[src/rtl/ring_tap_monitor.sv]
// ring_tap_monitor: synchronous observer for a free-running ring oscillator node.
// Synchronises the asynchronous tap, counts rising edges over a programmable
// window of clock cycles, and flags a ring that has stopped toggling.
module ring_tap_monitor #(
  parameter int SYNC_STAGES  = 2,
  parameter int CNT_W        = 16,
  parameter int WIN_W        = 16,
  parameter int STALL_CYCLES = 64
) (
  input  logic             clk,
  input  logic             rst_n,
  input  logic             ring_tap,
  input  logic             start,
  input  logic [WIN_W-1:0] window,
  output logic             busy,
  output logic [CNT_W-1:0] count,
  output logic             count_valid,
  output logic             overflow,
  output logic             stalled
);

  localparam int SW = $clog2(STALL_CYCLES + 1);
  localparam logic [SW-1:0]    STALL_MAX = SW'(STALL_CYCLES);
  localparam logic [CNT_W-1:0] CNT_MAX   = '1;

  typedef enum logic [1:0] {IDLE, COUNT, DONE} state_t;

  state_t                 state;
  logic [SYNC_STAGES-1:0] sync;
  logic                   tap_s;
  logic                   prev;
  logic                   rise;
  logic                   any_edge;
  logic [SW-1:0]          scnt;
  logic [WIN_W-1:0]       rem;
  logic [CNT_W-1:0]       ecnt;
  logic                   ovf_acc;

  assign tap_s    = sync[SYNC_STAGES-1];
  assign rise     = tap_s & ~prev;
  assign any_edge = tap_s ^ prev;

  // Tap synchroniser chain plus one-cycle delayed copy for edge detection.
  always_ff @(posedge clk or negedge rst_n) begin
    if (!rst_n) begin
      sync <= '0;
      prev <= 1'b0;
    end else begin
      sync <= {sync[SYNC_STAGES-2:0], ring_tap};
      prev <= tap_s;
    end
  end

  // Stall detector: cycles since last tap transition, saturating; free-running.
  always_ff @(posedge clk or negedge rst_n) begin
    if (!rst_n) begin
      scnt    <= '0;
      stalled <= 1'b0;
    end else begin
      if (any_edge)
        scnt <= '0;
      else if (scnt != STALL_MAX)
        scnt <= scnt + 1'b1;
      stalled <= (scnt == STALL_MAX);
    end
  end

  // Measurement FSM; busy and result outputs are registered off the state.
  always_ff @(posedge clk or negedge rst_n) begin
    if (!rst_n) begin
      state       <= IDLE;
      rem         <= '0;
      ecnt        <= '0;
      ovf_acc     <= 1'b0;
      busy        <= 1'b0;
      count       <= '0;
      count_valid <= 1'b0;
      overflow    <= 1'b0;
    end else begin
      busy        <= (state != IDLE);
      count_valid <= 1'b0;
      case (state)
        IDLE: begin
          if (start) begin
            rem     <= window;
            ecnt    <= '0;
            ovf_acc <= 1'b0;
            state   <= (window == '0) ? DONE : COUNT;
          end
        end
        COUNT: begin
          // Saturate rather than wrap; remember that it happened.
          if (rise) begin
            if (ecnt == CNT_MAX)
              ovf_acc <= 1'b1;
            else
              ecnt <= ecnt + 1'b1;
          end
          rem <= rem - 1'b1;
          if (rem == WIN_W'(1))
            state <= DONE;
        end
        DONE: begin
          count       <= ecnt;
          overflow    <= ovf_acc;
          count_valid <= 1'b1;
          state       <= IDLE;
        end
        default: state <= IDLE;
      endcase
    end
  end

endmodule

[config.mk]
export PLATFORM = asap7
export DESIGN_NAME = ring_tap_monitor
export DESIGN_NICKNAME = d
export VERILOG_FILES = /design/src/rtl/ring_tap_monitor.sv
export SDC_FILE = /design/constraint.sdc
export NUM_CORES = 1
export LEC_CHECK = 0
export BUFFER_PORTS_ARGS = -buffer_cell BUFx2_ASAP7_75t_R
export CORE_MARGIN = 1
export CORE_UTILIZATION = 50
export CORNER = BC
export CTS_BUF_LIST = BUFx2_ASAP7_75t_R BUFx4_ASAP7_75t_R BUFx8_ASAP7_75t_R
export DETAILED_ROUTE_END_ITERATION = 16
export PLACE_DENSITY = 0.7
export SLEW_MARGIN = 20
export SYNTH_ARGS = -nofsm -noshare
export SYNTH_HDL_FRONTEND = slang
export SYNTH_SLANG_ARGS = --single-unit
export TNS_END_PERCENT = 5
[constraint.sdc]
# times in ps, capacitances in fF
create_clock -name clk -period 540 [get_ports clk]
set_input_delay 108 -clock clk [delete_from_list [all_inputs] [get_ports clk]]
set_output_delay 108 -clock clk [all_outputs]
set_load 2 [all_outputs]
Word level (Yosys, flattened, before mapping)
Cells that the tools add are included.
Widths: inputs -> output; s select.
- bits in registers: 65
- bits of input ports: 20
- output and inout bits: 20
- logic and storage cells: 55
- $add $sub $neg: 3
- equality and inequality tests: 11
- multiplexer cells: 17
- bitwise operators: 3
- reduce and logical (&&, ||, !) cells: 9
- operators by type and width (kind ; number):
    $mux 16 ; 4
    $pmux 16 s2 ; 2
    $add 16x1->16 const B ; 1
    $eq 16x1->1 const B ; 1
    $eq 16x16->1 const B ; 1
    $logic_not 16->1 ; 1
    $sub 16x1->16 const B ; 1
    $mux 7 ; 2
    $ne 2x2->1 const B ; 5
    $reduce_and 4->1 ; 2
    $add 7x1->7 const B ; 1
    $eq 7x7->1 const B ; 1
    $ne 7x7->1 const B ; 1
    $mux 2 ; 3
    $reduce_bool 2->1 ; 3
    $mux 1 ; 4
    $pmux 2 s2 ; 1
    $reduce_and 2->1 ; 2
    $eq 2x1->1 const B ; 1
    $eq 2x2->1 const B ; 1
    $logic_not 2->1 ; 1
    $pmux 1 s2 ; 1
    $and 1x1->1 ; 1
    $not 1->1 ; 1
    $xor 1x1->1 ; 1

Longest topological paths before layout
Gate-level depths: netlist of run 1.
- depth after elaboration: 4
- mapped depth: 8
- gate-level depth less buffers: 5

Worst setup path before layout of run 1
OpenSTA, ideal clock, no wires.
- path kind: input port to flip-flop
- from: input port start
- to: register ecnt[8]
- library setup time: 5.2 ps
- data arrival time: 230.1 ps
- required time: 534.8 ps
- path slack: 304.7 ps
- cell stages on the path: 6
- buffers on the path: 1
- path through: AND3x1 > BUFx2 > NOR2x1 > AOI22x1 > OAI21x1 > AO21x2
- longest elaborated chain between the ends: 2
- RTL lines (what ; line ; RTL):
    from (decl) ; 13 ; input logic start,
    $ne 2x2->1 (no line) ; - ;
    $reduce_and 4->1 (no line) ; - ;
    to (signal assigned) ; 97 ; ecnt <= ecnt + 1'b1;
    to (decl) ; 36 ; logic [CNT_W-1:0] ecnt;
No other way between the ends.
A chain may end at the register's enable or synchronous reset.

Final worst setup path of run 1
- from: register state[0]
- to: register ecnt[2]
- longest elaborated chain between the ends: 3
- elaborated cells between the ends (all ways): 8
- those cells by class: eq/ne (4); mux (1); reduce/logical (3)
- RTL lines (what ; line ; RTL):
    from (decl) ; 28 ; state_t state;
    from (signal assigned) ; 88 ; state <= (window == '0) ? DONE : COUNT;
    $eq 2x1->1 / $logic_not 2->1 (equally long branches) ; 82 ; case (state)
    $ne 2x2->1 (no line) / $reduce_bool 2->1 (equally long branches) ; - ;
    $reduce_and 4->1 (no line) ; - ;
Several ways; a longest one is shown, not always the timed one.

==> results of run 1 <==
cells in the final DEF (no fill, tap or decap):
cell type	n
INVx5	1
BUFx8	1
OR2x2	3
OR3x1	22
INVx3	2
NOR2x1	14
XNOR2x2	4
BUFx2	49
AO22x1	2
DFFASRHQNx1	65
AND4x2	1
AND4x1	7
OR2x4	2
OR4x1	3
NOR3x1	2
OR5x1	5
NAND2x1	19
OAI22x1	6
XOR2x2	2
AO21x1	23
INVx2	2
OAI21x1	14
AND2x2	9
OA211x2	7
OR3x2	1
AO32x1	5
AND5x1	5
AND3x1	17
TIEHIx1	65
AO21x2	3
AOI21x1	4
OA21x2	27
INVx1	49
OR4x2	3
AOI22x1	6
logic make-up (layout without fill, tap and decap cells):
family | count (synthesis) | in the layout
compound gates | 97 | 97
other cells | 1 | 65
simple gates | 113 | 113
xor+xnor | 6 | 6
buf+inv | 67 | 104
flops | 65 | 65
cell type report:
cell class,count,area (sq um)
fillers,561,42.24
flip-flops and latches,65,24.64
multi-input cells,216,22.21
repair buffers,39,2.843
tie cells,65,2.843
well taps,74,2.158
inverters,49,2.143
clock buffers,11,0.9040
clock inverters,5,0.3645
critical path: stages (launching register included):
cell and delay, ps:
DFFASRHQNx1 71, INVx1 77, AND4x2 50, OAI21x1 42, OA211x2 39, AO21x2 18
cell usage after synthesis, types with 5 or more instances:
| master | n | area share |
|---|---|---|
| AND5x1 | 5 | 0.011 |
| OA21x2 | 27 | 0.054 |
| INVx1 | 49 | 0.042 |
| NAND2x1 | 19 | 0.033 |
| NOR2x1 | 14 | 0.024 |
| AND4x1 | 7 | 0.014 |
| AND2x2 | 9 | 0.016 |
| AND3x1 | 17 | 0.029 |
| OR5x1 | 5 | 0.011 |
| OR3x1 | 22 | 0.038 |
| OAI22x1 | 6 | 0.017 |
| OA211x2 | 7 | 0.016 |
| AO21x1 | 23 | 0.040 |
| AO32x1 | 5 | 0.011 |
| OAI21x1 | 14 | 0.032 |
| BUFx2 | 12 | 0.017 |
| AOI22x1 | 6 | 0.017 |
| DFFASRHQNx1 | 65 | 0.49 |
| BUFx6f | 5 | 0.014 |
routing by layer:
layer  vias to the layer above  routed length [um]
M4                          36                  83
M1                        1337                   -
M2                        2008                 351
M6                           0                   0
M3                         197                 453
M7                           -                   0
M5                           0                  31
metrics by stage:
stage	cell area, sq um	cells	hold WS (ps)	utilization
finish	58.10	524	32.18	0.5790
global route	58.10	524	32.59	0.5790
CTS	58.10	524	32.38	0.5790
detailed placement	56.83	508	31.91	0.5664
global placement	56.83	508	31.49	0.5664
floorplan	53.52	413	30.83	-
registers in the layout (all words and copies together) (netlist names):
| signal | count |
|---|---|
| state | 2 |
| overflow | 1 |
| scnt | 7 |
| ecnt | 16 |
| rem | 16 |
| count_valid | 1 |
| stalled | 1 |
| ovf_acc | 1 |
| busy | 1 |
| prev | 1 |
| sync | 2 |
| count | 16 |
worst min-delay path by stage:
stage | end | from | slack, ps | depth (start not counted)
CTS | sync[1] | sync[0] | 32 | 1
finish | sync[1] | sync[0] | 32 | 1
detailed placement | sync[1] | sync[0] | 32 | 1
global route | sync[1] | sync[0] | 33 | 1
global placement | sync[1] | sync[0] | 31 | 1
floorplan | sync[1] | sync[0] | 31 | 1
report_power, final:
group          switching [uW]  internal, uW
sequential               15.3           133
clock                    67.6          37.5
combinational            26.7          24.0
==> results.cfg, run 1 <==
[clock_tree]
cts_sinks = 65
cts_buffers = 9
clock-root-buffer = BUFx2
post_cts_resize_count = 0
htree_num_levels = 3
clockBufferDepth = 2
clk_pin_slew_ps = 25
cts_setup_buffers = 0
ctsHoldBuffers = 0
cts_tree = done
clk_latency_ps = 46

[placement]
port_buffers = 39
gp_congestion = 0.5509
dp_hpwl_um = 636.2
dp_slack_ps = 240.2

[synthesis]
synthAdderAreaFrac = 0
synthSimpleGateAreaFrac = 0.2101
ys_types = 33
syn_inst = 349
avgSynthCellArea_sq_um = 0.1453
synth_comb_area_leader = simple AND/OR/NAND/NOR gates
yosys_warnings = 1
synthXorXnorAreaFrac = 0.01897
yosysSeqAreaShare = 0.4858
async_reset_ff_frac = 1.000
netlist_area_sq_um = 50.72
synth-seq-cells = 65
synth_compound_area_frac = 0.2087
synth-main-ff-cell = DFFASRHQNx1

[pwr]
ir_drop_uv = 1434
p_total_uw = 304.2
powerDensity_mw_per_mm2 = 5236
p_leak_uw = 0.02956

[die]
die_area_sq_um = 145.7
fp.dieW_um = 12.07
die_h_um = 12.07
initial_core_util = 0.5055
io_pins = 40
core-area_sq_um = 100.3
core.rowCount = 37

[outcome]
status = finished, final reports clean

[worst_setup_path]
crit_type = reg -> reg
r2r_end = ecnt[2]
worstPathArrival_ps = 352
critPathLaunchType = flop
reg2reg_from = state[0]
crit_path_end = ecnt[2]
cp-startpoint = state[0]
worstPathMaxFanout = 24
worstPathRequired_ps = 583
reg2reg_depth = 5
r2r_slack_ps = 231
end_kind = flop

[worst_hold_path]
min_path_type = reg -> reg

[sta]
relSlewSlack = 0.3355
setup_violations = 0
slew_violations = 0
rsz0062_at_grt = no
setup_tns_ps = 0
fin_skew_ps = 4.131
worstMarginPinSlew_ps = 212.6
fin_ws_ps = 231.0
fin_crit_ps = 309.0
hold_viol_final = 0
finalCritPeriodShare = 0.5723
fmax_mhz = 3236

[global_routing]
track_usage = 0.07720
grt_busiest_layer = M2
m3_usage = 0.1532
grt_use_m2 = 0.1773
grt_pass1_vias = 3323
gr-usage-m4 = 0.02432
grt_pass1_wl_um = 1499
grt_max_degree = 66
overflow = 0

[route]
via_per_inst = 6.828
routed_wl_um = 919
drc = 0
via_count = 3578
dr.first_iter.drc_count = 96
avgRoutedWirePerCell_um = 1.754
first_pass_iters = 4
drtAntennaViolNets = 0

[final_layout]
nNetsFinal = 465
drive_gt1_frac = 0.2600
antenna_cells = 0
area_delta_synth_final_pct = 14.54

[flow_run]
maxCapViolCount = 0
Power figures use the tool's default switching activity.
==> run 2: changes to the inputs <==
==> constraint.sdc (replaced) <==
# times in ps, capacitances in fF
create_clock -name clk -period 305 [get_ports clk]
set_input_delay 61 -clock clk [delete_from_list [all_inputs] [get_ports clk]]
set_output_delay 61 -clock clk [all_outputs]
set_load 2 [all_outputs]
==> run 2 against run 1 <==
  * Largest power group unchanged
  * First-iteration DRC count decreased by 20%
  * Critical endpoint is now ecnt[11]
  * Register-to-register slack got worse by 170 ps
  * Non-clock buffer count increased by 5
==> results.cfg, run 2 (synthesis gave the netlist of run 1 again) <==
[placement]
dp_hpwl_um = 659
gp_congestion = 0.5568
dpl.cell_count = 513
port_buffers = 39

[pwr]
p_leak_uw = 0.03046
powerDensity_mw_per_mm2 = 9628
ir_drop_uv = 2631

[route]
dr.first_iter.drc_count = 77
first_pass_iters = 5
avgRoutedWirePerCell_um = 1.758
routed_wl_um = 928
via_count = 3606
via_per_inst = 6.830
drtAntennaViolNets = 0
drc = 0

[global_routing]
grt_pass1_vias = 3310
track_usage = 0.08006
grt_pass1_wl_um = 1537
grt_max_degree = 36
overflow = 0

[die]
io_pins = 40
core-area_sq_um = 100.3
die_h_um = 12.07
die_area_sq_um = 145.7
initial_core_util = 0.5055
core.rowCount = 37
fp.dieW_um = 12.07

[worst_setup_path]
r2r_slack_ps = 56
crit_type = reg -> reg
cp_cell_sequence = OR3x1, OR3x2, OAI21x1, BUFx3, OA211x2
worstPathMaxFanout = 9
reg2reg_from = ecnt[0]
r2r_end = ecnt[11]
critPathTopFamily = simple AND/OR/NAND/NOR gates
end_kind = flop
crit_path_max_incr_delay_ps = 63
worstPathRequired_ps = 338
worst-path-buf-inv = 1
cp_slowest_cell = DFFASRHQNx1
reg2reg_depth = 5
critPathLaunchType = flop
worstPathArrival_ps = 282

[final_layout]
fillers = 542
antenna_cells = 0
nNetsFinal = 470
final_cells = 528
final_cell_mix = DFFASRHQNx1 (65), TIEHIx1 (65), INVx1 (49), BUFx2 (48), OA21x2 (27)
drive_gt1_frac = 0.2665
area_delta_synth_final_pct = 15.95
reg.largest.list = count: 16 flops, ecnt: 16 flops, rem: 16 flops

[clock_tree]
cts_sinks = 65
post_cts_resize_count = 0
clk_latency_ps = 46
clockBufferDepth = 2
cts_buffers = 9
cts_tree = done
clk_pin_slew_ps = 25
cts_setup_buffers = 0
clock-root-buffer = BUFx2
htree_num_levels = 3
ctsHoldBuffers = 0

[flow_run]
maxCapViolCount = 0

[sta]
hold_viol_final = 0
setup_violations = 0
rsz0062_at_grt = no
setup_tns_ps = 0
fmax_mhz = 4023
worstMarginPinSlew_ps = 112.0
relSlewSlack = 0.6499
fin_skew_ps = 4.249
fin_crit_ps = 248.6
slew_violations = 0
finalCritPeriodShare = 0.8150

[outcome]
status = finished, final reports clean

[worst_hold_path]
hold_depth = 1
hp-start = ring_tap
hold_end = sync[0]
min_path_type = in -> reg
## run 2: changes by cell type in the layout (fill, tap and decap cells not counted), sizes merged
cell,previous run,this run
BUF,50,57
INV,54,51
## run 2: area by class of cell
type	instances	area [sq um]	area share
clock buffers	13	1.356	0.02305
clock inverters	2	0.1312	0.002231
inverters	49	2.143	0.03644
multi-input cells	216	22.21	0.3775
flip-flops and latches	65	24.64	0.4189
well taps	74	2.158	0.03669
tie cells	65	2.843	0.04834
repair buffers	44	3.339	0.05677
## run 2: how the worst max path moves through the flow
stage,start,endpoint,slack [ps],cells after the start
floorplan,ecnt[5],ecnt[3],100,5
finish,ecnt[0],ecnt[11],56,5
global route,ecnt[0],ecnt[11],52,5
detailed placement,ecnt[0],ecnt[11],64,5
global placement,ecnt[0],ecnt[11],68,5
CTS,ecnt[0],ecnt[11],60,5
## run 2: power breakdown
part / switching (uW) / leakage (uW) / internal (uW)
clock: 112 / 0.00108 / 100
combinational: 47.8 / 0.0224 / 43.5
sequential: 26.6 / 0.00699 / 235
## run 2: layer usage
layer	GRT usage	wire [um]
M2	0.1843	361
M5	0.03270	31
M6	0	0
M3	0.1579	461
M4	0.01999	74
M7	0	0
## run 2: per-stage QoR
step	setup WS, ps	hold WS, ps	total power (uW)	utilization	instance area [sq um]
6_report	56.42	11.59	566.3	0.5862	58.82
5_1_grt	52.21	6.506	584.8	0.5862	58.82
4_1_cts	59.95	9.972	568.4	0.5862	58.82
3_5_place_dp	64.44	31.05	359.7	0.5713	57.33
3_3_place_gp	68.25	31.20	358.6	0.5713	57.33
2_1_floorplan	99.89	30.83	345.8	-	53.52
==> run 3: changes to the inputs <==
--- a/config.mk
+++ b/config.mk
@@ -5,6 +5,7 @@
 export SDC_FILE = /design/constraint.sdc
 export NUM_CORES = 1
 export LEC_CHECK = 0
+export ABC_AREA = 1
 export BUFFER_PORTS_ARGS = -buffer_cell BUFx2_ASAP7_75t_R
 export CORE_MARGIN = 1
 export CORE_UTILIZATION = 50
==> constraint.sdc (replaced) <==
# times in ps, capacitances in fF
create_clock -name clk -period 240 [get_ports clk]
set_input_delay 48 -clock clk [delete_from_list [all_inputs] [get_ports clk]]
set_output_delay 48 -clock clk [all_outputs]
set_load 2 [all_outputs]
==> run 3 against run 2 <==
  * Register-to-register slack got worse by 30 ps
  * First-iteration DRC count increased by 13%
  * Clock skew is 0.37 ps higher
  * Combinational power grew to 8.1 times the previous value
  * Routed wire length is 2.7% lower
  * Core utilization is 1.1 points higher
  * Sequential power increased by 120%
  * Area after synthesis increased by 5.9%
  * Synthesized cell count grew 14%
  * Final cell count is 13% higher
  * Worst hold slack got worse by 7.4 ps
  * Critical endpoint is now ecnt[2]
  * Largest power group is now combinational logic
==> results.cfg, run 3 <==
[synthesis]
synth_top_area_cell = DFFASRHQNx1
synth_most_common_cell = INVx1
synth-seq-cells = 65
netlist_top_cells_count = INVx1 (69), DFFASRHQNx1 (65), NAND2x1 (51)
synthXorXnorAreaFrac = 0.01792
syn_inst = 397
synth_top_area_frac = 0.4589
yosysSeqAreaShare = 0.4589
synth-main-ff-cell = DFFASRHQNx1
synth_comb_area_leader = simple AND/OR/NAND/NOR gates
yosys_warnings = 1
ys_types = 32
netlist_area_sq_um = 53.70
async_reset_ff_frac = 1.000
avgSynthCellArea_sq_um = 0.1353
synthAdderAreaFrac = 0
synthSimpleGateAreaFrac = 0.2517
yosys-top-cells-area = DFFASRHQNx1 (46%), NAND2x1 (8.3%), NOR2x1 (8.1%)
synth_compound_area_frac = 0.1963

[placement]
dpl.cell_count = 577
port_buffers = 39
gp_congestion = 0.5361
dp_hpwl_um = 693.5

[worst_setup_path]
crit_path_max_incr_delay_ps = 55
cp_common_cell = NOR2x2
crit_type = reg -> reg
worstPathRequired_ps = 274
critPathLaunchType = flop
worstPathMaxFanout = 9
worstPathArrival_ps = 247
cp_cell_sequence = NOR2x2, NAND2x2, NOR2x2, AOI21x1, BUFx3, AND2x2, AO21x1
cp_slowest_cell = DFFASRHQNx1
end_kind = flop
r2r_slack_ps = 26

[sta]
hold_viol_final = 0
relSlewSlack = 0.7301
setup_violations = 0
fmax_mhz = 4678
slew_violations = 0
worstMarginPinSlew_ps = 86.38
fin_crit_ps = 213.8
fin_skew_ps = 4.618
rsz0062_at_grt = no
finalCritPeriodShare = 0.8907
setup_tns_ps = 0

[global_routing]
gr-usage-m4 = 0.02079
m3_usage = 0.1526
grt_max_degree = 49
grt_use_m2 = 0.1770
track_usage = 0.07733
grt_pass1_wl_um = 1527
grt_busiest_layer = M2
grt_pass1_vias = 3403
overflow = 0

[die]
die_area_sq_um = 152.8
fp.dieW_um = 12.36
initial_core_util = 0.5074
io_pins = 40
core-area_sq_um = 105.8
core.rowCount = 38
die_h_um = 12.36

[clock_tree]
htree_num_levels = 3
cts_sinks = 65
clk_pin_slew_ps = 25
cts_tree = done
clk_latency_ps = 47
clockBufferDepth = 2
clock-root-buffer = BUFx2
cts_buffers = 9

[final_layout]
antenna_cells = 0
final_cells = 594
final_util = 0.5967
final_cell_mix = INVx1 (69), DFFASRHQNx1 (65), TIEHIx1 (65), NAND2x1 (51), NOR2x1 (50)
reg.largest.list = count: 16 flops, ecnt: 16 flops, rem: 16 flops
drive_gt1_frac = 0.1950
area_delta_synth_final_pct = 17.59
final_common_cell = INVx1
nNetsFinal = 533

[route]
drc = 0
via_count = 3634
dr.first_iter.drc_count = 87
routed_wl_um = 903
first_pass_iters = 4
via_per_inst = 6.118
drtAntennaViolNets = 0
avgRoutedWirePerCell_um = 1.520

[flow_run]
maxCapViolCount = 0

[outcome]
status = finished, final reports clean

[pwr]
p_leak_uw = 0.02846
powerDensity_mw_per_mm2 = 24790
ir_drop_uv = 9046

[worst_hold_path]
min_path_type = in -> async
-- run 3: cell count changes after synthesis, sizes merged, moves of 5 or more --
| cell | before | now |
|---|---|---|
| NOR2 | 14 | 52 |
| NAND2 | 19 | 53 |
| OR3 | 23 | 0 |
| INV | 49 | 71 |
| OA21 | 27 | 8 |
| AOI21 | 4 | 20 |
| AO21 | 26 | 39 |
| BUF | 18 | 10 |
| OAI21 | 14 | 22 |
| AND4 | 8 | 1 |
| OA211 | 7 | 0 |
| OR5 | 5 | 0 |
-- run 3: cell families after synthesis --
family	count (synthesis)
and+or+nand+nor	145
other	1
AOI/OAI and AO/OA	99
buffers and inverters	81
xor gates and xnor gates	6
DFF	65
-- run 3: worst max-delay path: cells and delay by family, from the launching register on --
| family | cells | cell delay (ps) |
|---|---|---|
| DFF | 1 | 55 |
| and+or+nand+nor | 4 | 79 |
| AOI/OAI and AO/OA | 2 | 38 |
| buffers and inverters | 1 | 25 |
-- run 3: per-stage QoR --
stage / instance area (sq um) / hold slack (ps) / worst slack [ps] / power, uW
finish: 63.15 / 4.209 / 26.22 / 1565
global route: 63.15 / 1.319 / 18.53 / 1632
CTS: 63.15 / 3.582 / 28.16 / 1576
detailed placement: 61.72 / 31.65 / 31.26 / 1330
global placement: 61.72 / 30.92 / 34.52 / 1322
floorplan: 56.50 / 30.83 / 41.20 / 1197
-- run 3: final cells by class --
class                      instances  area (sq um)
sequential                        65         24.64
clock buffer                      11         1.006
fill                             627         42.68
multi-input combinational        250         25.02
tie                               65         2.843
tap                               76         2.216
clock inverter                     5        0.3499
timing repair buffer              51         3.937
inverter                          71         3.135
-- run 3: timing repair --
action,CTS,global route
gates resized for setup,0,0
setup buffers,0,0
hold endpoints to repair,1,0
hold buffers,1,0
-- run 3: metal layers --
layer	vias up	wire, um
M5	0	26
M4	27	69
M2	2033	351
M7	-	0
M3	151	456
M1	1423	-
M6	0	0
-- run 3: worst paths after layout --
kind	from	to	cells past startpoint
min	rst_n	count[1]	1
min reg2reg	sync[0]	sync[1]	1
max reg2reg	ecnt[1]	ecnt[2]	7
min in group clk	ring_tap	sync[0]	2
max in group asynchronous	rst_n	ovf_acc	2
max	ecnt[1]	ecnt[2]	7
-- run 3: power breakdown --
part	internal [uW]	total, uW	switching (uW)
clock	96.8	249	152
combinational	299	743	444
sequential	473	573	100
